<file path="src/rtl/dmem_responder_if.sv">
// Memory bus between the data-memory responder and the memory system.
//   master : responder side (drives request, consumes grant/read data)
//   slave  : memory side    (consumes request, drives grant/read data)
// Signals:
//   mem_req    request valid, held with all request fields until mem_gnt
//   mem_we     1 = write, 0 = read
//   mem_addr   word-aligned byte address
//   mem_wdata  lane-aligned store data
//   mem_wstrb  per-byte write enables, lane-aligned
//   mem_gnt    request accepted this cycle
//   mem_rvalid read data valid (never in the grant cycle)
//   mem_rdata  read data, full word
interface dmem_responder_if;
    logic        mem_req;
    logic        mem_we;
    logic [31:0] mem_addr;
    logic [31:0] mem_wdata;
    logic [3:0]  mem_wstrb;
    logic        mem_gnt;
    logic        mem_rvalid;
    logic [31:0] mem_rdata;

    modport master (
        output mem_req, mem_we, mem_addr, mem_wdata, mem_wstrb,
        input  mem_gnt, mem_rvalid, mem_rdata
    );

    modport slave (
        input  mem_req, mem_we, mem_addr, mem_wdata, mem_wstrb,
        output mem_gnt, mem_rvalid, mem_rdata
    );
endinterface

</file>
<file path="src/rtl/dmem_responder.sv">
// Data-memory responder: accepts one load/store (including LL/SC) from the
// pipeline at a time, checks alignment, issues it on the memory bus and
// returns a single-cycle response.
// Ports:
//   clk, rst           clock, synchronous active-high reset
//   rvalid, wvalid     request strobes (sampled only while idle)
//   op                 0 = read, 1 = write
//   addr, wdata, wstrb byte address, right-aligned store data, size code
//   is_atom            LL on reads, SC on writes
//   flush              abandon the outstanding request
//   llbit_clear        drop the LL reservation
//   rready, rdata      read done pulse and right-shifted read data
//   wready, sc_fail    write done pulse, SC-not-performed flag
//   ale                misaligned access rejected pulse
//   busy, llbit        not idle, current reservation
//   bus                memory bus (master side)
module dmem_responder (
    input  logic                    clk,
    input  logic                    rst,
    input  logic                    rvalid,
    input  logic                    wvalid,
    input  logic                    op,
    input  logic [31:0]             addr,
    input  logic [31:0]             wdata,
    input  logic [3:0]              wstrb,
    input  logic                    is_atom,
    input  logic                    flush,
    input  logic                    llbit_clear,
    output logic                    rready,
    output logic [31:0]             rdata,
    output logic                    wready,
    output logic                    sc_fail,
    output logic                    ale,
    output logic                    busy,
    output logic                    llbit,
    dmem_responder_if.master        bus
);

    typedef enum logic [2:0] {
        S_IDLE,
        S_REQ,
        S_WAIT,
        S_RESP,
        S_DRAIN
    } state_t;

    state_t      state_reg, state_next;

    logic        op_reg;
    logic        atom_reg;
    logic        ale_reg;
    logic        scfail_reg;
    logic [1:0]  off_reg;
    logic [31:0] rdata_reg;
    logic [31:0] mem_addr_reg;
    logic [31:0] mem_wdata_reg;
    logic [3:0]  mem_wstrb_reg;
    logic        llbit_reg;

    logic        capture;
    logic        misaligned;
    logic        sc_reject;
    logic        in_resp;
    logic        rdata_load;

    // Request decode, evaluated on the live inputs in the capture cycle.
    // llbit is sampled here, so a reservation change in the same cycle
    // does not affect this SC.
    always_comb begin
        capture    = (state_reg == S_IDLE) && (rvalid || wvalid) && !flush;
        misaligned = ((wstrb == 4'b0011) && addr[0]) ||
                     ((wstrb == 4'b1111) && (addr[1:0] != 2'b00));
        sc_reject  = op && is_atom && !llbit_reg;
    end

    always_comb begin
        state_next = state_reg;
        rdata_load = 1'b0;
        case (state_reg)
            S_IDLE: begin
                if (capture) begin
                    if (misaligned || sc_reject) begin
                        state_next = S_RESP;
                    end else begin
                        state_next = S_REQ;
                    end
                end
            end
            S_REQ: begin
                if (bus.mem_gnt) begin
                    // A granted write is already committed on the bus, so a
                    // flush only suppresses its response. A granted read
                    // still owes us a data beat, which must be drained.
                    if (op_reg) begin
                        state_next = flush ? S_IDLE : S_RESP;
                    end else begin
                        state_next = flush ? S_DRAIN : S_WAIT;
                    end
                end else if (flush) begin
                    state_next = S_IDLE;
                end
            end
            S_WAIT: begin
                if (bus.mem_rvalid) begin
                    // Data arriving together with a flush is simply dropped;
                    // nothing is left outstanding on the bus.
                    state_next = flush ? S_IDLE : S_RESP;
                    rdata_load = !flush;
                end else if (flush) begin
                    state_next = S_DRAIN;
                end
            end
            S_RESP: begin
                state_next = S_IDLE;
            end
            S_DRAIN: begin
                if (bus.mem_rvalid) begin
                    state_next = S_IDLE;
                end
            end
            default: begin
                state_next = S_IDLE;
            end
        endcase
    end

    always_ff @(posedge clk) begin
        if (rst) begin
            state_reg     <= S_IDLE;
            op_reg        <= 1'b0;
            atom_reg      <= 1'b0;
            ale_reg       <= 1'b0;
            scfail_reg    <= 1'b0;
            off_reg       <= 2'b00;
            rdata_reg     <= 32'h0;
            mem_addr_reg  <= 32'h0;
            mem_wdata_reg <= 32'h0;
            mem_wstrb_reg <= 4'h0;
        end else begin
            state_reg <= state_next;
            if (capture) begin
                op_reg        <= op;
                atom_reg      <= is_atom;
                ale_reg       <= misaligned;
                scfail_reg    <= !misaligned && sc_reject;
                off_reg       <= addr[1:0];
                mem_addr_reg  <= {addr[31:2], 2'b00};
                mem_wdata_reg <= wdata << {addr[1:0], 3'b000};
                mem_wstrb_reg <= wstrb << addr[1:0];
            end
            if (rdata_load) begin
                rdata_reg <= bus.mem_rdata >> {off_reg, 3'b000};
            end
        end
    end

    // Reservation: an explicit clear beats an LL completing in the same
    // cycle; a successful SC consumes the reservation.
    always_ff @(posedge clk) begin
        if (rst) begin
            llbit_reg <= 1'b0;
        end else if (llbit_clear) begin
            llbit_reg <= 1'b0;
        end else if (in_resp && !ale_reg && atom_reg) begin
            if (!op_reg) begin
                llbit_reg <= 1'b1;
            end else if (!scfail_reg) begin
                llbit_reg <= 1'b0;
            end
        end
    end

    always_comb begin
        in_resp       = (state_reg == S_RESP);
        rready        = in_resp && !ale_reg && !op_reg;
        wready        = in_resp && !ale_reg && op_reg;
        sc_fail       = in_resp && scfail_reg;
        ale           = in_resp && ale_reg;
        busy          = (state_reg != S_IDLE);
        llbit         = llbit_reg;
        rdata         = rdata_reg;
        bus.mem_req   = (state_reg == S_REQ);
        bus.mem_we    = (state_reg == S_REQ) && op_reg;
        bus.mem_addr  = mem_addr_reg;
        bus.mem_wdata = mem_wdata_reg;
        bus.mem_wstrb = mem_wstrb_reg;
    end

endmodule

</file>
<file path="src/flat_wrapper.sv">
// flat-port wrapper written by rule: the top's interface ports become plain ports
module dmem_responder_flat 
  (clk, rst, rvalid, wvalid, op, addr, wdata, wstrb, is_atom, flush, llbit_clear, rready, rdata, wready, sc_fail, ale, busy, llbit, bus_mem_req, bus_mem_we, bus_mem_addr, bus_mem_wdata, bus_mem_wstrb, bus_mem_gnt, bus_mem_rvalid, bus_mem_rdata);
  dmem_responder_if bus_i ();
  input  logic clk;
  input  logic rst;
  input  logic rvalid;
  input  logic wvalid;
  input  logic op;
  input  logic [31:0] addr;
  input  logic [31:0] wdata;
  input  logic [3:0] wstrb;
  input  logic is_atom;
  input  logic flush;
  input  logic llbit_clear;
  output logic rready;
  output logic [31:0] rdata;
  output logic wready;
  output logic sc_fail;
  output logic ale;
  output logic busy;
  output logic llbit;
  output wire logic [$bits(bus_i.mem_req)-1:0] bus_mem_req;
  output wire logic [$bits(bus_i.mem_we)-1:0] bus_mem_we;
  output wire logic [$bits(bus_i.mem_addr)-1:0] bus_mem_addr;
  output wire logic [$bits(bus_i.mem_wdata)-1:0] bus_mem_wdata;
  output wire logic [$bits(bus_i.mem_wstrb)-1:0] bus_mem_wstrb;
  input wire logic [$bits(bus_i.mem_gnt)-1:0] bus_mem_gnt;
  input wire logic [$bits(bus_i.mem_rvalid)-1:0] bus_mem_rvalid;
  input wire logic [$bits(bus_i.mem_rdata)-1:0] bus_mem_rdata;
  assign bus_mem_req = bus_i.mem_req;
  assign bus_mem_we = bus_i.mem_we;
  assign bus_mem_addr = bus_i.mem_addr;
  assign bus_mem_wdata = bus_i.mem_wdata;
  assign bus_mem_wstrb = bus_i.mem_wstrb;
  assign bus_i.mem_gnt = bus_mem_gnt;
  assign bus_i.mem_rvalid = bus_mem_rvalid;
  assign bus_i.mem_rdata = bus_mem_rdata;
  dmem_responder u_core (.clk(clk), .rst(rst), .rvalid(rvalid), .wvalid(wvalid), .op(op), .addr(addr), .wdata(wdata), .wstrb(wstrb), .is_atom(is_atom), .flush(flush), .llbit_clear(llbit_clear), .rready(rready), .rdata(rdata), .wready(wready), .sc_fail(sc_fail), .ale(ale), .busy(busy), .llbit(llbit), .bus(bus_i));
endmodule
</file>
<file path="config.mk">
export PLATFORM = ihp-sg13g2
export DESIGN_NAME = dmem_responder_flat
export DESIGN_NICKNAME = d
export VERILOG_FILES = /design/src/rtl/dmem_responder_if.sv /design/src/rtl/dmem_responder.sv /design/src/flat_wrapper.sv
export SDC_FILE = /design/constraint.sdc
export NUM_CORES = 1
export LEC_CHECK = 0
export BUFFER_PORTS_ARGS = -buffer_cell sg13g2_buf_1
export CAP_MARGIN = 20
export CELL_PAD_IN_SITES_DETAIL_PLACEMENT = 0
export CELL_PAD_IN_SITES_GLOBAL_PLACEMENT = 1
export CORE_ASPECT_RATIO = 1.5
export CORE_MARGIN = 20
export CORE_UTILIZATION = 37
export CTS_BUF_LIST = sg13g2_buf_8 sg13g2_buf_16
export DETAILED_ROUTE_END_ITERATION = 10
export PLACE_DENSITY = 0.8
export SLEW_MARGIN = 10
export SYNTH_ARGS = -nofsm -noshare
export SYNTH_HDL_FRONTEND = slang
export SYNTH_SLANG_ARGS = --single-unit
</file>
<file path="constraint.sdc">
create_clock -name clk -period 2 [get_ports clk]
set_input_delay 0.2 -clock clk [delete_from_list [all_inputs] [get_ports clk]]
set_output_delay 0.2 -clock clk [all_outputs]
set_load 0.01 [all_outputs]
</file>
<file path="ihp-sg13g2_excerpts/config.mk">
# From ihp-sg13g2/config.mk (excerpt)
# The design's config.mk overrides what is set with ?=.
export DONT_USE_CELLS += \
sg13g2_lgcp_1 \
sg13g2_sighold \
sg13g2_slgcp_1 \
sg13g2_dfrbp_2
export MIN_ROUTING_LAYER    ?= Metal2
export MAX_ROUTING_LAYER    ?= Metal5
</file>
<file path="ihp-sg13g2_excerpts/tech.lef">
# From ihp-sg13g2/lef/sg13g2_tech.lef (excerpt)
LAYER Metal2
  TYPE ROUTING ;
  DIRECTION VERTICAL ;
  PITCH 0.48 ;
  WIDTH 0.20 ;
END Metal2
LAYER Metal3
  TYPE ROUTING ;
  DIRECTION HORIZONTAL ;
  PITCH 0.42 ;
  WIDTH 0.20 ;
END Metal3
LAYER Metal4
  TYPE ROUTING ;
  DIRECTION VERTICAL ;
  PITCH 0.48 ;
  WIDTH 0.20 ;
END Metal4
LAYER Metal5
  TYPE ROUTING ;
  DIRECTION HORIZONTAL ;
  PITCH 0.42 ;
  WIDTH 0.20 ;
END Metal5
# From ihp-sg13g2/lef/sg13g2_stdcell.lef (excerpt)
SITE CoreSite
  CLASS CORE ;
  SIZE 0.48 BY 3.78 ;
END CoreSite
</file>
<file path="ihp-sg13g2_excerpts/setRC.tcl">
# From ihp-sg13g2/setRC.tcl (excerpt)
# Resistance in kohm and capacitance in pF, per um of wire. Final timing uses extracted values instead.
set_layer_rc -layer Metal2 -resistance 2.53519E-03 -capacitance 1.69121E-04
set_layer_rc -layer Metal3 -resistance 1.54329E-03 -capacitance 1.82832E-04
set_layer_rc -layer Metal4 -resistance 6.31424E-04 -capacitance 1.66454E-04
set_layer_rc -layer Metal5 -resistance 6.84051E-04 -capacitance 8.57431E-05
set_wire_rc -signal -resistance 2.07259E-03 -capacitance 1.73072E-04
set_wire_rc -clock -resistance 2.48603E-03 -capacitance 1.44812E-04
</file>
<file path="ihp-sg13g2_excerpts/cells.lib">
/* An excerpt, not the whole library; the values are those that the flow read. Cells: for some kinds
   of gate, the type with the most total area after synthesis of the first run. It also covers part
   of the worst setup path after synthesis of the first run. Some of that path's arcs have their
   delay table, with only the index points near the path's slews and loads. Of an arc's conditions,
   only those that set its delay on the path are kept. Other cells, attributes and tables are
   omitted. */
/* ihp-sg13g2/lib/sg13g2_stdcell_typ_1p20V_25C.lib */
library (sg13g2_stdcell_typ_1p20V_25C) {
  delay_model : table_lookup;
  capacitive_load_unit (1,pf);
  leakage_power_unit : "1pW";
  time_unit : "1ns";
  voltage_unit : "1V";
  nom_temperature : 25;
  nom_voltage : 1.2;
  operating_conditions (sg13g2_stdcell_typ_1p20V_25C) {
    process : 1;
    temperature : 25;
    voltage : 1.2;
  }
  lu_table_template (TIMING_DELAY_7x7ds1) {
    variable_1 : input_net_transition;
    variable_2 : total_output_net_capacitance;
  }
  cell (sg13g2_a21oi_1) {
    area : 9.072;
    cell_leakage_power : 114.477;
    pin (Y) {
      direction : "output";
      function : "!((A1*A2)+B1)";
    }
    pin (A1) {
      direction : "input";
      capacitance : 0.00301392;
      rise_capacitance : 0.00298592;
      fall_capacitance : 0.00304192;
    }
    pin (A2) {
      direction : "input";
      capacitance : 0.00304949;
      rise_capacitance : 0.00309582;
      fall_capacitance : 0.00300316;
    }
    pin (B1) {
      direction : "input";
      capacitance : 0.00287829;
      rise_capacitance : 0.0029488;
      fall_capacitance : 0.00280779;
    }
  }
  cell (sg13g2_a221oi_1) {
    area : 14.5152;
    pin (Y) {
      direction : "output";
      function : "!((A1*A2)+(B1*B2)+C1)";
      timing () {
        related_pin : "C1";
        timing_sense : negative_unate;
        timing_type : combinational;
        when : "(!A1 * !A2 * B1 * !B2)";
        cell_rise (TIMING_DELAY_7x7ds1) {
          index_1 ("0.0186, 0.0966");
          index_2 ("0.001, 0.0234");
          values ( \
            "0.0608354, 0.227885", \
            "0.0892334, 0.26018" \
          );
        }
      }
    }
    pin (A1) {
      direction : "input";
      capacitance : 0.00296655;
      rise_capacitance : 0.00294125;
      fall_capacitance : 0.00299185;
    }
    pin (A2) {
      direction : "input";
      capacitance : 0.00300247;
      rise_capacitance : 0.00305076;
      fall_capacitance : 0.00295419;
    }
    pin (B1) {
      direction : "input";
      capacitance : 0.00292453;
      rise_capacitance : 0.00291621;
      fall_capacitance : 0.00293285;
    }
    pin (B2) {
      direction : "input";
      capacitance : 0.00302059;
      rise_capacitance : 0.00308525;
      fall_capacitance : 0.00295594;
    }
    pin (C1) {
      direction : "input";
      capacitance : 0.0028559;
      rise_capacitance : 0.00293337;
      fall_capacitance : 0.00277843;
    }
  }
  cell (sg13g2_buf_16) {
    area : 45.36;
    pin (X) {
      direction : "output";
      function : "A";
      timing () {
        related_pin : "A";
        timing_sense : positive_unate;
        timing_type : combinational;
        cell_fall (TIMING_DELAY_7x7ds1) {
          index_1 ("0.0186, 0.0966");
          index_2 ("0.001, 0.3744, 0.624");
          values ( \
            "0.0631229, 0.12956, 0.165312", \
            "0.100157, 0.167888, 0.203552" \
          );
        }
      }
    }
    pin (A) {
      direction : "input";
      capacitance : 0.0170499;
      rise_capacitance : 0.0173358;
      fall_capacitance : 0.016764;
    }
  }
  cell (sg13g2_buf_4) {
    area : 14.5152;
    pin (X) {
      direction : "output";
      function : "A";
      timing () {
        related_pin : "A";
        timing_sense : positive_unate;
        timing_type : combinational;
        cell_fall (TIMING_DELAY_7x7ds1) {
          index_1 ("0.0186, 0.0966");
          index_2 ("0.001, 0.0936");
          values ( \
            "0.0624446, 0.126646", \
            "0.0998451, 0.165055" \
          );
        }
      }
    }
    pin (A) {
      direction : "input";
      capacitance : 0.00370215;
      rise_capacitance : 0.0038592;
      fall_capacitance : 0.00354511;
    }
  }
  cell (sg13g2_buf_8) {
    area : 23.5872;
    pin (X) {
      direction : "output";
      function : "A";
      timing () {
        related_pin : "A";
        timing_sense : positive_unate;
        timing_type : combinational;
        cell_fall (TIMING_DELAY_7x7ds1) {
          index_1 ("0.0186, 0.0966, 0.174");
          index_2 ("0.001, 0.1872");
          values ( \
            "0.0630408, 0.128584", \
            "0.100198, 0.166951", \
            "0.124937, 0.193854" \
          );
        }
      }
    }
    pin (A) {
      direction : "input";
      capacitance : 0.00856578;
      rise_capacitance : 0.00870885;
      fall_capacitance : 0.00842272;
    }
  }
  cell (sg13g2_dfrbpq_1) {
    area : 48.9888;
    cell_leakage_power : 510.516;
    pin (Q) {
      direction : "output";
      function : "IQ";
      timing () {
        related_pin : "CLK";
        timing_sense : non_unate;
        timing_type : rising_edge;
        cell_fall (TIMING_DELAY_7x7ds1) {
          index_1 ("0.0186, 0.0966");
          index_2 ("0.001, 0.0234, 0.039");
          values ( \
            "0.154285, 0.209118, 0.243731", \
            "0.191894, 0.246853, 0.281603" \
          );
        }
      }
    }
    pin (CLK) {
      direction : "input";
      capacitance : 0.00276968;
      rise_capacitance : 0.00296935;
      fall_capacitance : 0.00253673;
    }
    pin (D) {
      direction : "input";
      capacitance : 0.00141962;
      rise_capacitance : 0.00140953;
      fall_capacitance : 0.00142972;
    }
    pin (RESET_B) {
      direction : "input";
      capacitance : 0.00508666;
      rise_capacitance : 0.00509659;
      fall_capacitance : 0.00507838;
    }
    ff (IQ,IQN) {
      clear : "RESET_B'";
      clocked_on : "CLK";
      next_state : "D";
    }
  }
  cell (sg13g2_mux2_1) {
    area : 18.144;
    cell_leakage_power : 246.339;
    pin (X) {
      direction : "output";
      function : "(!S*A0)+(S*A1)";
    }
    pin (A0) {
      direction : "input";
      capacitance : 0.00278055;
      rise_capacitance : 0.00282301;
      fall_capacitance : 0.00273808;
    }
    pin (A1) {
      direction : "input";
      capacitance : 0.00288461;
      rise_capacitance : 0.0029269;
      fall_capacitance : 0.00284232;
    }
    pin (S) {
      direction : "input";
      capacitance : 0.00505031;
      rise_capacitance : 0.00509659;
      fall_capacitance : 0.00500403;
    }
  }
  cell (sg13g2_nand2_1) {
    area : 7.2576;
    cell_leakage_power : 81.2456;
    pin (Y) {
      direction : "output";
      function : "!(A*B)";
    }
    pin (A) {
      direction : "input";
      capacitance : 0.00288593;
      rise_capacitance : 0.00292764;
      fall_capacitance : 0.00284422;
    }
    pin (B) {
      direction : "input";
      capacitance : 0.00297812;
      rise_capacitance : 0.00309603;
      fall_capacitance : 0.0028602;
    }
  }
  cell (sg13g2_nor3_1) {
    area : 9.072;
    pin (Y) {
      direction : "output";
      function : "!(A+B+C)";
      timing () {
        related_pin : "C";
        timing_sense : negative_unate;
        timing_type : combinational;
        cell_fall (TIMING_DELAY_7x7ds1) {
          index_1 ("0.0186, 0.0966, 0.174");
          index_2 ("0.001, 0.0234, 0.039");
          values ( \
            "0.0238641, 0.073307, 0.106512", \
            "0.0474234, 0.119443, 0.155677", \
            "0.0598103, 0.153787, 0.196343" \
          );
        }
      }
    }
    pin (A) {
      direction : "input";
      capacitance : 0.00301098;
      rise_capacitance : 0.00297013;
      fall_capacitance : 0.00305182;
    }
    pin (B) {
      direction : "input";
      capacitance : 0.00302226;
      rise_capacitance : 0.00301265;
      fall_capacitance : 0.00303188;
    }
    pin (C) {
      direction : "input";
      capacitance : 0.00289876;
      rise_capacitance : 0.00297618;
      fall_capacitance : 0.00282134;
    }
  }
  cell (sg13g2_or3_1) {
    area : 12.7008;
    pin (X) {
      direction : "output";
      function : "(A+B+C)";
      timing () {
        related_pin : "A";
        timing_sense : positive_unate;
        timing_type : combinational;
        cell_fall (TIMING_DELAY_7x7ds1) {
          index_1 ("0.0186, 0.0966");
          index_2 ("0.001, 0.0234");
          values ( \
            "0.132965, 0.207909", \
            "0.159973, 0.235072" \
          );
        }
      }
    }
    pin (A) {
      direction : "input";
      capacitance : 0.00259423;
      rise_capacitance : 0.00260481;
      fall_capacitance : 0.00258366;
    }
    pin (B) {
      direction : "input";
      capacitance : 0.00252763;
      rise_capacitance : 0.00256438;
      fall_capacitance : 0.00249088;
    }
    pin (C) {
      direction : "input";
      capacitance : 0.00240308;
      rise_capacitance : 0.00249939;
      fall_capacitance : 0.00230678;
    }
  }
}
</file>
Word-level counts from Yosys, hierarchy flattened
Cells that the tools add are included.
- output and inout port bits: 108
- logic and storage cells: 68
- register bits after elaboration: 108
- reductions and logical operators: 28
- multiplexer cells: 15
- shift-type cells: 3
- eq/ne operators: 11
- operators with widths (kind ; number):
    $shl A32 B5 Y32 ; 1
    $shr A32 B5 Y32 ; 1
    $mux W3 ; 8
    $logic_and A1 B1 Y1 ; 14
    $pmux W3 S4 ; 1
    $eq A3 B2 Y1 const B ; 2
    $logic_not A1 Y1 ; 5
    $eq A4 B2 Y1 const B ; 1
    $eq A4 B4 Y1 const B ; 1
    $mux W1 ; 4
    $mux W2 ; 2
    $ne A2 B2 Y1 const B ; 2
    $reduce_and A4 Y1 ; 1
    $shl A4 B2 Y4 ; 1
    $eq A3 B1 Y1 const B ; 1
    $eq A3 B3 Y1 const B ; 1
    $logic_not A3 Y1 ; 1
    $logic_or A1 B1 Y1 ; 3
    $ne A3 B2 Y1 const B ; 1
    $ne A3 B3 Y1 const B ; 1
    $reduce_bool A3 Y1 ; 1
    $ne A2 B1 Y1 const B ; 1
    $reduce_and A2 Y1 ; 1
    $reduce_bool A2 Y1 ; 1
    $reduce_or A2 Y1 ; 1

Logic depth before layout (Yosys ltp)
Gate-level depths: netlist of the first run.
- depth in word-level cells: 7
- depth in mapped cells: 9

Least setup slack after synthesis of the first run
No wires, ideal clock.
- path kind: register to register
- start point: reg u_core.state_reg[2]
- end point: reg u_core.mem_wdata_reg[18] (netlist: u_core.bus.mem_wdata[18])
- data required time: 1878 ps
- stages on the path, launching flop included: 10
- arrival time: 988 ps
- path slack: 890 ps
- period minus slack after synthesis: 1110 ps
- path through: dfrbpq_1 buf_8 or3_1 buf_4 or3_1 buf_4 buf_16 buf_16 a221oi_1 nor3_1
- cells in the longest elaborated chain, start to end: 3
- ends and longest elaborated chain (element ; RTL line ; source):
    from (decl) ; dmem_responder.sv:47 ; state_t state_reg, state_next;
    from (signal assigned) ; dmem_responder.sv:140 ; state_reg <= state_next;
    $logic_not A3 Y1 ; dmem_responder.sv:70 ; capture = (state_reg == S_IDLE) && (rvalid || wvalid) && !flush;
    $logic_and A1 B1 Y1 (2 in a row) ; dmem_responder.sv:70 ;
    to (signal assigned) ; dmem_responder.sv:148 ; mem_wdata_reg <= wdata << {addr[1:0], 3'b000};
    to (decl) ; dmem_responder.sv:56 ; logic [31:0] mem_wdata_reg;
Every way passes these cells.
A chain may end at the register's enable or synchronous reset.

Worst setup path after layout of the first run
- start point: reg u_core.state_reg[2]
- end point: reg u_core.mem_addr_reg[21] (netlist: u_core.bus.mem_addr[21])
- cells in the longest elaborated chain, start to end: 3
- ends and longest elaborated chain (element ; RTL line ; source):
    $logic_not A3 Y1 ; dmem_responder.sv:70 ;
    $logic_and A1 B1 Y1 (2 in a row) ; dmem_responder.sv:70 ;
    to (signal assigned) ; dmem_responder.sv:147 ; mem_addr_reg <= {addr[31:2], 2'b00};
    to (decl) ; dmem_responder.sv:55 ; logic [31:0] mem_addr_reg;
Every way passes these cells.

The excerpt's cells in the synthesized netlist of the first run
- cells by type (cell ; number ; area of all instances (µm²)):
    dfrbpq_1 ; 108 ; 5290.8
    nand2_1 ; 138 ; 1001.5
    a21oi_1 ; 107 ; 970.7
    mux2_1 ; 29 ; 526.2
    buf_8 ; 14 ; 330.2
    nor3_1 ; 30 ; 272.2
    a221oi_1 ; 17 ; 246.8
    buf_4 ; 13 ; 188.7
    buf_16 ; 2 ; 90.7
    or3_1 ; 2 ; 25.4
    types not in the excerpt (23) ; 180 ; 1674.6
    total ; 640 ; 10617.8

Worst setup path after synthesis of the first run, arc by arc
No wires, ideal clock.
- path kind: register to register
- clock arrival at the launching flip-flop: 0.0000 ns
- arc by arc (cell ; arc ; edges ; input transition (ns) ; fanout ; load (pF) ; arc delay (ns) ; output arrival (ns)):
    dfrbpq_1 ; CLK -> Q ; rise -> fall ; 0.0000 ; 1 ; 0.0084 ; 0.1635 ; 0.1635
    buf_8 ; A -> X ; fall -> fall ; 0.0358 ; 7 ; 0.0205 ; 0.0781 ; 0.2416
    or3_1 ; A -> X ; fall -> fall ; 0.0239 ; 1 ; 0.0036 ; 0.1433 ; 0.3849
    buf_4 ; A -> X ; fall -> fall ; 0.0362 ; 5 ; 0.0234 ; 0.0864 ; 0.4713
    or3_1 ; B -> X ; fall -> fall ; 0.0332 ; 1 ; 0.0036 ; 0.1419 ; 0.6132
    buf_4 ; A -> X ; fall -> fall ; 0.0360 ; 2 ; 0.0252 ; 0.0876 ; 0.7008
    buf_16 ; A -> X ; fall -> fall ; 0.0345 ; 10 ; 0.0846 ; 0.0856 ; 0.7864
    buf_16 ; A -> X ; fall -> fall ; 0.0321 ; 10 ; 0.0282 ; 0.0744 ; 0.8608
    a221oi_1 ; C1 -> Y ; fall -> rise ; 0.0217 ; 1 ; 0.0030 ; 0.0767 ; 0.9375
    nor3_1 ; C -> Y ; rise -> fall ; 0.1074 ; 1 ; 0.0014 ; 0.0506 ; 0.9881
- arrival time: 0.9881 ns
- data required time: 1.8781 ns
- path slack: 0.8900 ns

==> qor.tcl, run 1 <==
set qor(insertedDiodeCount) 0
set qor(fp.coreArea_mm2) 0.0281
set qor(site_row_count) 54
set qor(outcome) {finished, violations left}
set qor(nFillCells) 1737
set qor(drt_iter0_markers) 314
set qor(maximum_number_of_pins_on_one_net_before_global_route_repair) 17
set qor(synth_ff_type) {sg13g2_dfrbpq_1}
set qor(synth_most_common_cell) {sg13g2_nand2_1}
set qor(hold_violations) 0
set qor(synth_seq_area_share_pct) 49.8
set qor(port_buffers) 215
set qor(gpl.final_weighted_congestion) 0.559
set qor(grt_pass1_vias) 5616
set qor(max_cap_violation_count) 0
set qor(max-slew-margin-rel_pct) 82.5
set qor(post_cts_resize_count) 0
set qor(timing.final.max_slew_violations) 0
set qor(design.final.nets) 1112
set qor(worst_slew_pin_slew_ns) 0.439
set qor(share_of_final_layout_standard_cells_stronger_than_drive_strength_1_pct) 4.28
set qor(critical-path-slowest-cell) {sg13g2_or3_1}
set qor(fp.dieH_um) 247
set qor(register_area_mm2) 0.00529
set qor(grt_pass1_wl_mm) 40.0
set qor(crit_path_cell_trace) {or3_1, nor3_2, buf_1, buf_1, buf_1, nand2_1, a21oi_1}
set qor(wl_metal4_um) 641
set qor(area_delta_synth_final_pct) 27.4
set qor(die_width_um) 178
set qor(critPathKind) {flop to flop}
set qor(highest-signal-layer) {Metal4}
set qor(yosys_register_bits) 108
set qor(netlist_instances) 640
set qor(synth_largest_area_cell) {sg13g2_dfrbpq_1}
set qor(syn_avg_cell_area_um2) 16.6
set qor(timing.final.crit_share_pct) 71.2
set qor(postLayoutSetupSlackWorst_ns) 0.575
set qor(yosysUniqueCellTypes) 33
set qor(drt_pass1_iterations) 4
set qor(cp_max_fo) 8
set qor(start_kind) {flop}
set qor(crit_path_max_incr_delay_ns) 0.24
set qor(antenna_left) 0
set qor(tap_cells) 0
set qor(total_leakage_power_nw) 961
set qor(failed_checks) {max-fanout violations}
set qor(start_util_pct) 37.8
set qor(cts_tree) {built}
set qor(cts_sinks) 108
set qor(netlist_top_cells_count) {sg13g2_nand2_1 (138), sg13g2_dfrbpq_1 (108), sg13g2_a21oi_1 (107)}
set qor(syn-cell-area_mm2) 0.0106
set qor(fanout_violations) 1
set qor(detail_route.wirelength.metal2_mm) 14.3
set qor(max_clock_freq_ghz) 0.702
set qor(crit_top_cell) {sg13g2_buf_1}
set qor(fin_setup_tns_ns) 0
set qor(synth_top_area_share_pct) 49.8
set qor(gr-usage-all-layers_pct) 8.14
set qor(cts.path.max_buffers) 2
set qor(finClkSkew_ns) 0.00189
set qor(grt_antenna_before_repair) 0
set qor(rsz_0062_raised_after_global_routing) {no}
set qor(setup_viol) 0
set qor(fin_crit_ns) 1.42
set qor(hp-class) {input pin to flop}
set qor(detailroute.wirelength.metal3_mm) 11.7
set qor(num_vias) 5386
set qor(power_density_mw_per_mm2) 478
set qor(clkSlewWorstSetupHoldPaths_ns) 0.03
set qor(vdd_ir_drop_max_mv) 6.81
set qor(post-route-drc-count) 0
set qor(worst_skew_pair.late_latency_ns) 0.29
set qor(finalWirelength_mm) 26.6
set qor(required_ns) 2.16
set qor(critPathCaptureType) {flop}
set qor(grt_overflow) 0
set qor(tritoncts.num_buffers) 17
set qor(hpwlAfterDp_mm) 22.5
set qor(num_io_pins) 218
set qor(cts.hold.buffers_added) 0
set qor(route.detailed.vias_per_inst) 5.36
set qor(synthTopCellsByArea) {sg13g2_dfrbpq_1 (50%), sg13g2_nand2_1 (9.4%), sg13g2_a21oi_1 (9.1%)}
set qor(wl_per_cell_um) 26.5
set qor(cts.htree.levels) 4
set qor(floorplan.die_area_mm2) 0.0441
set qor(place_worst_setup_slack_ns) 0.566
set qor(postCtsSetupRepairBufs) 0
set qor(ys.warnings.count) 1
set qor(data_arrival_critical_path_ns) 1.59
set qor(clock_tree_root_driver_cell) {sg13g2_buf_8}
set qor(area_of_the_multi_input_gates_mm2) 0.00445
## cell type report
type                    instances  share of cell area [%]
inverters                       4                   0.201
flip-flops and latches        108                    39.1
repair buffers                293                    16.2
multi-input cells             468                    32.9
clock buffers                  17                    5.54
tie cells                     110                    5.90
clock inverters                 4                   0.161
## logic make-up after synthesis
logic type	after synthesis	synth area share, %
compound gates	147	13.5
simple gates	286	22.4
xor+xnor	1	0.137
other cells	2	0.137
mux	34	5.90
buf+inv	62	8.10
flops	108	49.8
## metrics by stage
stage / cell area (um^2) / cells / utilization [%] / total power, mW / hold slack (ns)
after floorplan: 11400 / 748 / - / 4.37 / 0.258
after global placement: 12800 / 983 / 45.4 / 4.66 / 0.280
after detailed placement: 12800 / 983 / 45.4 / 4.67 / 0.289
after CTS: 13500 / 1004 / 48.1 / 6.53 / 0.000915
after global routing: 13500 / 1004 / 48.1 / 6.77 / 0.00893
final: 13500 / 1004 / 48.1 / 6.46 / 0.0260
## where the power goes
group | internal (mW) | total (mW) | switching [mW]
logic | 0.473 | 1.21 | 0.741
clock network | 1.20 | 1.84 | 0.632
registers | 3.30 | 3.41 | 0.111
## layout by cell type, fill, tap and decap left out, drive strengths merged
| cell | instances |
|---|---|
| buf | 310 |
| nand2 | 138 |
| dfrbpq | 108 |
| tiehi | 108 |
| a21oi | 107 |
| nor2 | 49 |
| nor3 | 40 |
| mux2 | 34 |
| nor2b | 20 |
| nand3 | 20 |
| o21ai | 18 |
| a221oi | 17 |
| inv | 8 |
| and2 | 6 |
| and3 | 3 |
| a22oi | 3 |
| nand2b | 2 |
| or3 | 2 |
| nand3b | 2 |
| a21o | 2 |
| and4 | 2 |
| tielo | 2 |
| xnor2 | 1 |
| nand4 | 1 |
| or2 | 1 |
## routing by layer
layer   vias up  global-route usage, %
Metal5        -                      0
Metal1     2892                      -
Metal2     2420                   21.0
Metal3       74                   12.4
Metal4        0                      0
## critical path: cells and delay by family, from the launching register on
kind | cells | cell delay (ns)
buf+inv | 3 | 0.53
compound gates | 1 | 0.07
simple gates | 3 | 0.47
flops | 1 | 0.23
## final timing paths
check,cells past startpoint,slack [ns],from,end
setup reg to reg,7,0.58,u_core.state_reg[2]$_SDFFE_PP0P_,u_core.bus.mem_addr[21]$_SDFFE_PP0P_
setup / recovery,7,0.58,u_core.state_reg[2]$_SDFFE_PP0P_,u_core.bus.mem_addr[21]$_SDFFE_PP0P_
hold reg to reg,2,0.29,u_core.bus.mem_wdata[4]$_SDFFE_PP0P_,u_core.bus.mem_wdata[4]$_SDFFE_PP0P_
hold / removal,2,0.03,llbit_clear,u_core.llbit$_SDFFE_PP0P_
Power figures use the tool's default switching activity.
==> run 2: changes to the inputs <==
--- a/config.mk
+++ b/config.mk
@@ -11,10 +11,10 @@
 export CELL_PAD_IN_SITES_GLOBAL_PLACEMENT = 1
 export CORE_ASPECT_RATIO = 1.5
 export CORE_MARGIN = 20
-export CORE_UTILIZATION = 37
+export CORE_UTILIZATION = 36
 export CTS_BUF_LIST = sg13g2_buf_8 sg13g2_buf_16
 export DETAILED_ROUTE_END_ITERATION = 10
-export PLACE_DENSITY = 0.8
+export PLACE_DENSITY = 0.82
 export SLEW_MARGIN = 10
 export SYNTH_ARGS = -nofsm -noshare
 export SYNTH_HDL_FRONTEND = slang
==> constraint.sdc (replaced) <==
create_clock -name clk -period 1.1 [get_ports clk]
set_input_delay 0.11 -clock clk [delete_from_list [all_inputs] [get_ports clk]]
set_output_delay 0.11 -clock clk [all_outputs]
set_load 0.01 [all_outputs]
==> qor.tcl, run 2 (synthesis gave the netlist of run 1 again) <==
set qor(outcome) {finished, violations left} ;# unchanged
set qor(failed_checks) {max-fanout violations, negative setup slack} ;# was max-fanout violations
set qor(clkSlewWorstSetupHoldPaths_ns) 0.03 ;# about the same
set qor(fp.dieH_um) 250 ;# was 247 um
set qor(detailroute.wirelength.metal3_mm) 12.3 ;# was 11.7 mm
set qor(data_arrival_critical_path_ns) 1.34 ;# was 1.59 ns
set qor(hpwlAfterDp_mm) 23.4 ;# was 22.5 mm
set qor(floorplan.die_area_mm2) 0.0451 ;# was 0.0441 mm^2
set qor(drt_iter0_markers) 341 ;# was 314
set qor(route.detailed.vias_per_inst) 5.42 ;# was 5.36
set qor(area_of_the_multi_input_gates_mm2) 0.00503 ;# was 0.00445 mm^2
set qor(start_util_pct) 37.2 ;# was 37.8%
set qor(drt_pass1_iterations) 4 ;# unchanged
set qor(insertedDiodeCount) 0 ;# unchanged
set qor(final_area_mm2) 0.0165 ;# was 0.0135 mm^2
set qor(tritoncts.num_buffers) 17 ;# unchanged
set qor(regToRegEndpoint) {u_core.rdata[21]$_SDFFE_PP0P_} ;# was u_core.bus.mem_addr[21]$_SDFFE_PP0P_
set qor(reg2reg_path_depth) 9 ;# was 7
set qor(die_width_um) 180 ;# was 178 um
set qor(timing.final.max_slew_violations) 0 ;# unchanged
set qor(wl_per_cell_um) 26.7 ;# was 26.5 um
set qor(site_row_count) 54 ;# unchanged
set qor(power_density_mw_per_mm2) 827 ;# was 478 mW/mm^2
set qor(rsz_0062_raised_after_global_routing) {yes} ;# was no
set qor(cts.htree.levels) 4 ;# unchanged
set qor(nFillCells) 1487 ;# was 1737
set qor(wl_metal4_mm) 1.18 ;# was 641 um
set qor(highest-signal-layer) {Metal4} ;# unchanged
set qor(critPathCaptureType) {flop} ;# unchanged
set qor(register_area_mm2) 0.00530 ;# was 0.00529 mm^2
set qor(cts_sinks) 108 ;# unchanged
set qor(grt_antenna_before_repair) 0 ;# unchanged
set qor(required_ns) 1.28 ;# was 2.16 ns
set qor(setup.worst_path.start) {u_core.state_reg[0]$_SDFFE_PP0P_} ;# was u_core.state_reg[2]$_SDFFE_PP0P_
set qor(grt_pass1_vias) 6097 ;# was 5616
set qor(share_of_final_layout_standard_cells_stronger_than_drive_strength_1_pct) 22.6 ;# was 4.28%
set qor(layout_commonest_cell) {sg13g2_buf_1} ;# unchanged
set qor(cts_tree) {built} ;# unchanged
set qor(worst_slew_pin_slew_ns) 0.260 ;# was 0.439 ns
set qor(grt_overflow) 0 ;# unchanged
set qor(cp_max_fo) 7 ;# was 8
set qor(maximum_number_of_pins_on_one_net_before_global_route_repair) 17 ;# unchanged
set qor(max_cap_violation_count) 0 ;# unchanged
set qor(hp-start) {wdata[6]} ;# was llbit_clear
set qor(area_delta_synth_final_pct) 55.7 ;# was 27.4%
set qor(antenna_left) 0 ;# unchanged
set qor(finalWirelength_mm) 29.5 ;# was 26.6 mm
set qor(finClkSkew_ns) 0.00717 ;# was 0.00189 ns
set qor(placed_instances) 1021 ;# was 983
set qor(postLayoutSetupSlackWorst_ns) -0.0678 ;# was 0.575 ns
set qor(post_dp_cell_area_mm2) 0.0134 ;# was 0.0128 mm^2
set qor(worst_hold_path.endpoint) {u_core.bus.mem_wdata[6]$_SDFFE_PP0P_} ;# was u_core.llbit$_SDFFE_PP0P_
set qor(r2r_slack_ns) -0.07 ;# was 0.58 ns
set qor(timing.final.crit_share_pct) 106 ;# was 71.2%
set qor(fin_crit_ns) 1.17 ;# was 1.42 ns
set qor(post-route-drc-count) 0 ;# unchanged
set qor(min_path_cells) 3 ;# was 2
set qor(vdd_ir_drop_max_mv) 22.2 ;# was 6.81 mV
set qor(tap_cells) 0 ;# unchanged
set qor(num_vias) 5983 ;# was 5386
set qor(port_buffers) 215 ;# unchanged
set qor(max-slew-margin-rel_pct) 89.6 ;# was 82.5%
set qor(hold_violations) 0 ;# unchanged
set qor(design.final.nets) 1211 ;# was 1112
set qor(gr-usage-all-layers_pct) 8.64 ;# was 8.14%
set qor(grt_pass1_wl_mm) 43.4 ;# was 40.0 mm
set qor(final_std_cells_w_o_fill) 1103 ;# was 1004
set qor(fanout_violations) 1 ;# unchanged
set qor(start_kind) {flop} ;# unchanged
set qor(worst_skew_pair.late_latency_ns) 0.30 ;# was 0.29 ns
set qor(cts.path.max_buffers) 2 ;# unchanged
set qor(fp.coreArea_mm2) 0.0285 ;# was 0.0281 mm^2
set qor(gpl.final_weighted_congestion) 0.605 ;# was 0.559
set qor(num_io_pins) 218 ;# unchanged
set qor(critPathKind) {flop to flop} ;# unchanged
set qor(final_cell_mix) {sg13g2_buf_1 (275), sg13g2_tiehi (108), sg13g2_dfrbpq_1 (105)} ;# was sg13g2_buf_1 (285), sg13g2_nand2_1 (138), sg13g2_dfrbpq_1 (108), sg13g2_tiehi (108), sg13g2_a21oi_1 (107)
set qor(setup_viol) 45 ;# was 0
set qor(clock_tree_root_driver_cell) {sg13g2_buf_8} ;# unchanged
set qor(total_leakage_power_nw) 885 ;# was 961 nW
set qor(rr_startpoint) {u_core.state_reg[0]$_SDFFE_PP0P_} ;# was u_core.state_reg[2]$_SDFFE_PP0P_
set qor(hp-class) {input pin to flop} ;# unchanged
set qor(max_clock_freq_ghz) 0.856 ;# was 0.702 GHz
set qor(detail_route.wirelength.metal2_mm) 16.0 ;# was 14.3 mm
==> run 2: cell types whose count changed in the layout (fill, tap and decap cells not counted), moves of 10 or more <==
| cell | before | now |
|---|---|---|
| sg13g2_nand2_1 | 138 | 79 |
| sg13g2_nand2_2 | 0 | 59 |
| sg13g2_a21oi_1 | 107 | 55 |
| sg13g2_a21oi_2 | 0 | 52 |
| sg13g2_dlygate4sd3_1 | 0 | 34 |
| sg13g2_buf_8 | 4 | 32 |
| sg13g2_buf_16 | 16 | 39 |
| sg13g2_buf_2 | 5 | 26 |
| sg13g2_buf_1 | 285 | 275 |
==> run 2: worst max path at each step <==
stage	to	slack, ns
floorplan	u_core.bus.mem_wdata[18]$_SDFFE_PP0P_	-0.01
global placement	u_core.bus.mem_addr[25]$_SDFFE_PP0P_	-0.03
detailed placement	u_core.bus.mem_addr[21]$_SDFFE_PP0P_	-0.07
CTS	wready	-0.07
global route	u_core.rdata[23]$_SDFFE_PP0P_	-0.16
finish	u_core.rdata[21]$_SDFFE_PP0P_	-0.07
==> run 2: through the flow <==
step / hold WS [ns] / setup TNS, ns / utilization, % / power [mW] / setup slack, ns
after global routing: 0.00293 / -4.80 / 58.0 / 14.2 / -0.159
after CTS: 0.00268 / -0.182 / 52.4 / 12.6 / -0.0663
after global placement: 0.229 / -0.265 / 46.8 / 8.80 / -0.0329
after floorplan: 0.168 / -0.0702 / - / 7.94 / -0.0100
after detailed placement: 0.244 / -0.858 / 46.8 / 8.82 / -0.0728
final: 0.0319 / -0.760 / 58.0 / 13.7 / -0.0678
==> run 2: layer usage <==
| layer | vias to the layer above | global-route usage (%) |
|---|---|---|
| Metal1 | 3086 | - |
| Metal2 | 2717 | 22.9 |
| Metal3 | 180 | 12.7 |
| Metal4 | 0 | 0.333 |
| Metal5 | - | 0 |
==> run 2: area by class of cell <==
class                           count  area share [%]
Timing Repair Buffer              392            27.9
Inverter                            4           0.165
Clock buffer                       17            4.53
Multi-Input combinational cell    468            30.4
Tie cell                          110            4.83
Clock inverter                      4           0.132
Sequential cell                   108            32.0
==> run 2: what timing repair did <==
item	in CTS	in global routing
setup buffers	10	22
endpoints found under the hold margin	34	0
pin swaps	9	80
resized for setup	31	200
hold buffers	34	0
endpoints found under the setup margin	65	105
==> run 2: report_power, final <==
group / switching [mW] / internal [mW]
Clock: 1.16 / 2.19
Combinational: 1.82 / 2.27
Sequential: 0.216 / 6.01
Total: 3.19 / 10.5
==> run 2: worst max-delay path: stages, from the launching register on <==
cell	delay, ns
sg13g2_dfrbpq_2	0.20
sg13g2_buf_8	0.08
sg13g2_buf_1	0.07
sg13g2_nor2b_2	0.07
sg13g2_nand3_1	0.15
sg13g2_buf_8	0.14
sg13g2_buf_8	0.08
sg13g2_nor3_1	0.14
sg13g2_a21oi_1	0.06
sg13g2_nor2_1	0.06
==> run 3: changes to the inputs <==
--- a/config.mk
+++ b/config.mk
@@ -5,6 +5,7 @@
 export SDC_FILE = /design/constraint.sdc
 export NUM_CORES = 1
 export LEC_CHECK = 0
+export ABC_CLOCK_PERIOD_IN_PS = 1100
 export BUFFER_PORTS_ARGS = -buffer_cell sg13g2_buf_1
 export CAP_MARGIN = 20
 export CELL_PAD_IN_SITES_DETAIL_PLACEMENT = 0
@@ -14,7 +15,7 @@
 export CORE_UTILIZATION = 36
 export CTS_BUF_LIST = sg13g2_buf_8 sg13g2_buf_16
 export DETAILED_ROUTE_END_ITERATION = 10
-export PLACE_DENSITY = 0.82
+export PLACE_DENSITY_LB_ADDON = 0.1
 export SLEW_MARGIN = 10
 export SYNTH_ARGS = -nofsm -noshare
 export SYNTH_HDL_FRONTEND = slang
==> qor.tcl, run 3 (synthesis gave the netlist of run 1 again) <==
set qor(setup.worst_path.start) {u_core.state_reg[2]$_SDFFE_PP0P_} ;# was u_core.state_reg[0]$_SDFFE_PP0P_
set qor(timing.final.max_slew_violations) 0 ;# unchanged
set qor(power_density_mw_per_mm2) 842 ;# was 827 mW/mm^2
set qor(drt_pass1_iterations) 4 ;# unchanged
set qor(finClkSkew_ns) 0.00492 ;# was 0.00717 ns
set qor(antenna_left) 0 ;# unchanged
set qor(cp_max_fo) 8 ;# was 7
set qor(crit_path_max_incr_delay_ns) 0.21 ;# was 0.20 ns
set qor(outcome) {finished, violations left} ;# unchanged
set qor(hold_violations) 0 ;# unchanged
set qor(insertedDiodeCount) 0 ;# unchanged
set qor(fanout_violations) 1 ;# unchanged
set qor(total_leakage_power_nw) 927 ;# was 885 nW
set qor(critPathCaptureType) {flop} ;# unchanged
set qor(setup_viol) 6 ;# was 45
set qor(postLayoutSetupSlackWorst_ns) -0.0436 ;# was -0.0678 ns
set qor(max_cap_violation_count) 0 ;# unchanged
set qor(placed_instances) 1016 ;# was 1021
set qor(start_kind) {flop} ;# unchanged
set qor(max_clock_freq_ghz) 0.874 ;# was 0.856 GHz
set qor(rr_startpoint) {u_core.state_reg[2]$_SDFFE_PP0P_} ;# was u_core.state_reg[0]$_SDFFE_PP0P_
set qor(share_of_final_layout_standard_cells_stronger_than_drive_strength_1_pct) 12.5 ;# was 22.6%
set qor(grt_overflow) 0 ;# unchanged
set qor(final_cell_mix) {sg13g2_buf_1 (272), sg13g2_nand2_1 (131), sg13g2_tiehi (108)} ;# was sg13g2_buf_1 (275), sg13g2_tiehi (108), sg13g2_dfrbpq_1 (105)
set qor(crit_path_cell_trace) {buf_2, nor2_1, nand3_1, buf_4, a221oi_1, buf_2, nor3_1} ;# was buf_8, buf_1, nor2b_2, nand3_1, buf_8, buf_8, nor3_1, a21oi_1, nor2_1
set qor(die_width_um) 180 ;# unchanged
set qor(site_row_count) 54 ;# unchanged
set qor(clock_tree_root_driver_cell) {sg13g2_buf_8} ;# unchanged
set qor(hp-start) {wdata[4]} ;# was wdata[6]
set qor(vdd_ir_drop_max_mv) 18.8 ;# was 22.2 mV
set qor(critPathKind) {flop to flop} ;# unchanged
set qor(wl_per_cell_um) 27.5 ;# was 26.7 um
set qor(cell_family_contributing_the_most_delay_on_the_critical_path) {buffers and inverters} ;# was simple AND/OR/NAND/NOR gates
set qor(critical_path.n_buffers_inverters) 3 ;# was 4
set qor(port_buffers) 215 ;# unchanged
set qor(post-route-drc-count) 0 ;# unchanged
set qor(timing.final.crit_share_pct) 104 ;# was 106%
set qor(tritoncts.num_buffers) 17 ;# unchanged
set qor(data_arrival_critical_path_ns) 1.32 ;# was 1.34 ns
set qor(layout_commonest_cell) {sg13g2_buf_1} ;# unchanged
set qor(failed_checks) {max-fanout violations, negative setup slack} ;# unchanged
set qor(cts_sinks) 108 ;# unchanged
set qor(drt_iter0_markers) 303 ;# was 341
set qor(num_vias) 5763 ;# was 5983
set qor(fp.dieH_um) 250 ;# unchanged
set qor(nFillCells) 1665 ;# was 1487
set qor(hpwlAfterDp_mm) 24.9 ;# was 23.4 mm
set qor(final_std_cells_w_o_fill) 1084 ;# was 1103
set qor(worst_slew_pin_slew_ns) 0.309 ;# was 0.260 ns
set qor(worst_skew_pair.late_latency_ns) 0.30 ;# about the same
set qor(maximum_number_of_pins_on_one_net_before_global_route_repair) 17 ;# unchanged
set qor(route.detailed.vias_per_inst) 5.32 ;# was 5.42
set qor(gpl.final_weighted_congestion) 0.586 ;# was 0.605
set qor(num_io_pins) 218 ;# unchanged
set qor(fin_crit_ns) 1.14 ;# was 1.17 ns
set qor(max-slew-margin-rel_pct) 87.7 ;# was 89.6%
set qor(start_util_pct) 37.2 ;# unchanged
set qor(clkSlewWorstSetupHoldPaths_ns) 0.03 ;# about the same
set qor(gr-usage-all-layers_pct) 8.86 ;# was 8.64%
set qor(finalWirelength_mm) 29.8 ;# was 29.5 mm
set qor(critical-path-slowest-cell) {sg13g2_a221oi_1} ;# was sg13g2_dfrbpq_2
set qor(grt_pass1_wl_mm) 44.5 ;# was 43.4 mm
set qor(crit_top_cell) {sg13g2_buf_2} ;# was sg13g2_buf_8
set qor(grt_pass1_vias) 6047 ;# was 6097
set qor(tap_cells) 0 ;# unchanged
set qor(required_ns) 1.27 ;# was 1.28 ns
set qor(cts_tree) {built} ;# unchanged
set qor(fp.coreArea_mm2) 0.0285 ;# unchanged
set qor(cts.htree.levels) 4 ;# unchanged
set qor(area_delta_synth_final_pct) 42.5 ;# was 55.7%
set qor(floorplan.die_area_mm2) 0.0451 ;# unchanged
set qor(hp-class) {input pin to flop} ;# unchanged
set qor(fin_hold_ws_ns) 0.0257 ;# was 0.0319 ns
set qor(cts.path.max_buffers) 2 ;# unchanged
set qor(design.final.nets) 1192 ;# was 1211
set qor(rsz_0062_raised_after_global_routing) {yes} ;# unchanged
set qor(grt_antenna_before_repair) 0 ;# unchanged
-- run 3: path summary, 6_finish.rpt --
kind                                          end  cells after the start  slack (ns)
max                  u_core.rdata[9]$_SDFFE_PP0P_                      7       -0.04
min          u_core.bus.mem_wdata[4]$_SDFFE_PP0P_                      3        0.03
max reg2reg          u_core.rdata[9]$_SDFFE_PP0P_                      7       -0.04
min reg2reg         u_core.rdata[28]$_SDFFE_PP0P_                      2        0.30
-- run 3: repair_timing --
action | in CTS | in global routing
cloned | 0 | 0
pin swaps | 5 | 22
setup buffers | 9 | 6
endpoints found under the hold margin | 33 | 0
hold buffers | 33 | 0
setup endpoints to repair | 16 | 100
resized for setup | 20 | 51
-- run 3: stage by stage --
step / area [um^2] / total power [mW] / util, % / setup TNS [ns] / setup slack, ns
finish: 15100 / 12.7 / 53.1 / -0.115 / -0.0436
global route: 15100 / 13.3 / 53.1 / -2.65 / -0.107
CTS: 14800 / 12.5 / 51.8 / -0.110 / -0.0371
detailed placement: 13300 / 8.87 / 46.6 / -0.0403 / -0.0241
global placement: 13300 / 8.83 / 46.6 / -0.00250 / -0.00250
floorplan: 11400 / 7.94 / - / -0.0702 / -0.0100
-- run 3: layout make-up --
type | instances | area, um^2 | area share (%)
Clock buffer | 17 | 749 | 4.95
Sequential cell | 108 | 5290 | 35.0
Multi-Input combinational cell | 468 | 4600 | 30.4
Inverter | 4 | 27.2 | 0.180
Clock inverter | 4 | 21.8 | 0.144
Timing Repair Buffer | 373 | 3650 | 24.1
Tie cell | 110 | 798 | 5.27
-- run 3: power breakdown --
part	switching [mW]	internal, mW
registers	0.187	6.01
logic	1.60	1.58
clock network	1.18	2.19
-- run 3: per-layer routing --
metal,track usage (%),wire [um],vias up
Metal5,0,0,-
Metal4,0.212,952,0
Metal3,12.6,12200,95
Metal2,24.2,16600,2614
Metal1,-,-,3054
-- run 3: worst reg2reg max path: stages, from the launching register on --
cell	delay [ns]
sg13g2_dfrbpq_1	0.18
sg13g2_buf_2	0.09
sg13g2_nor2_1	0.11
sg13g2_nand3_1	0.13
sg13g2_buf_4	0.13
sg13g2_a221oi_1	0.22
sg13g2_buf_2	0.15
sg13g2_nor3_1	0.03
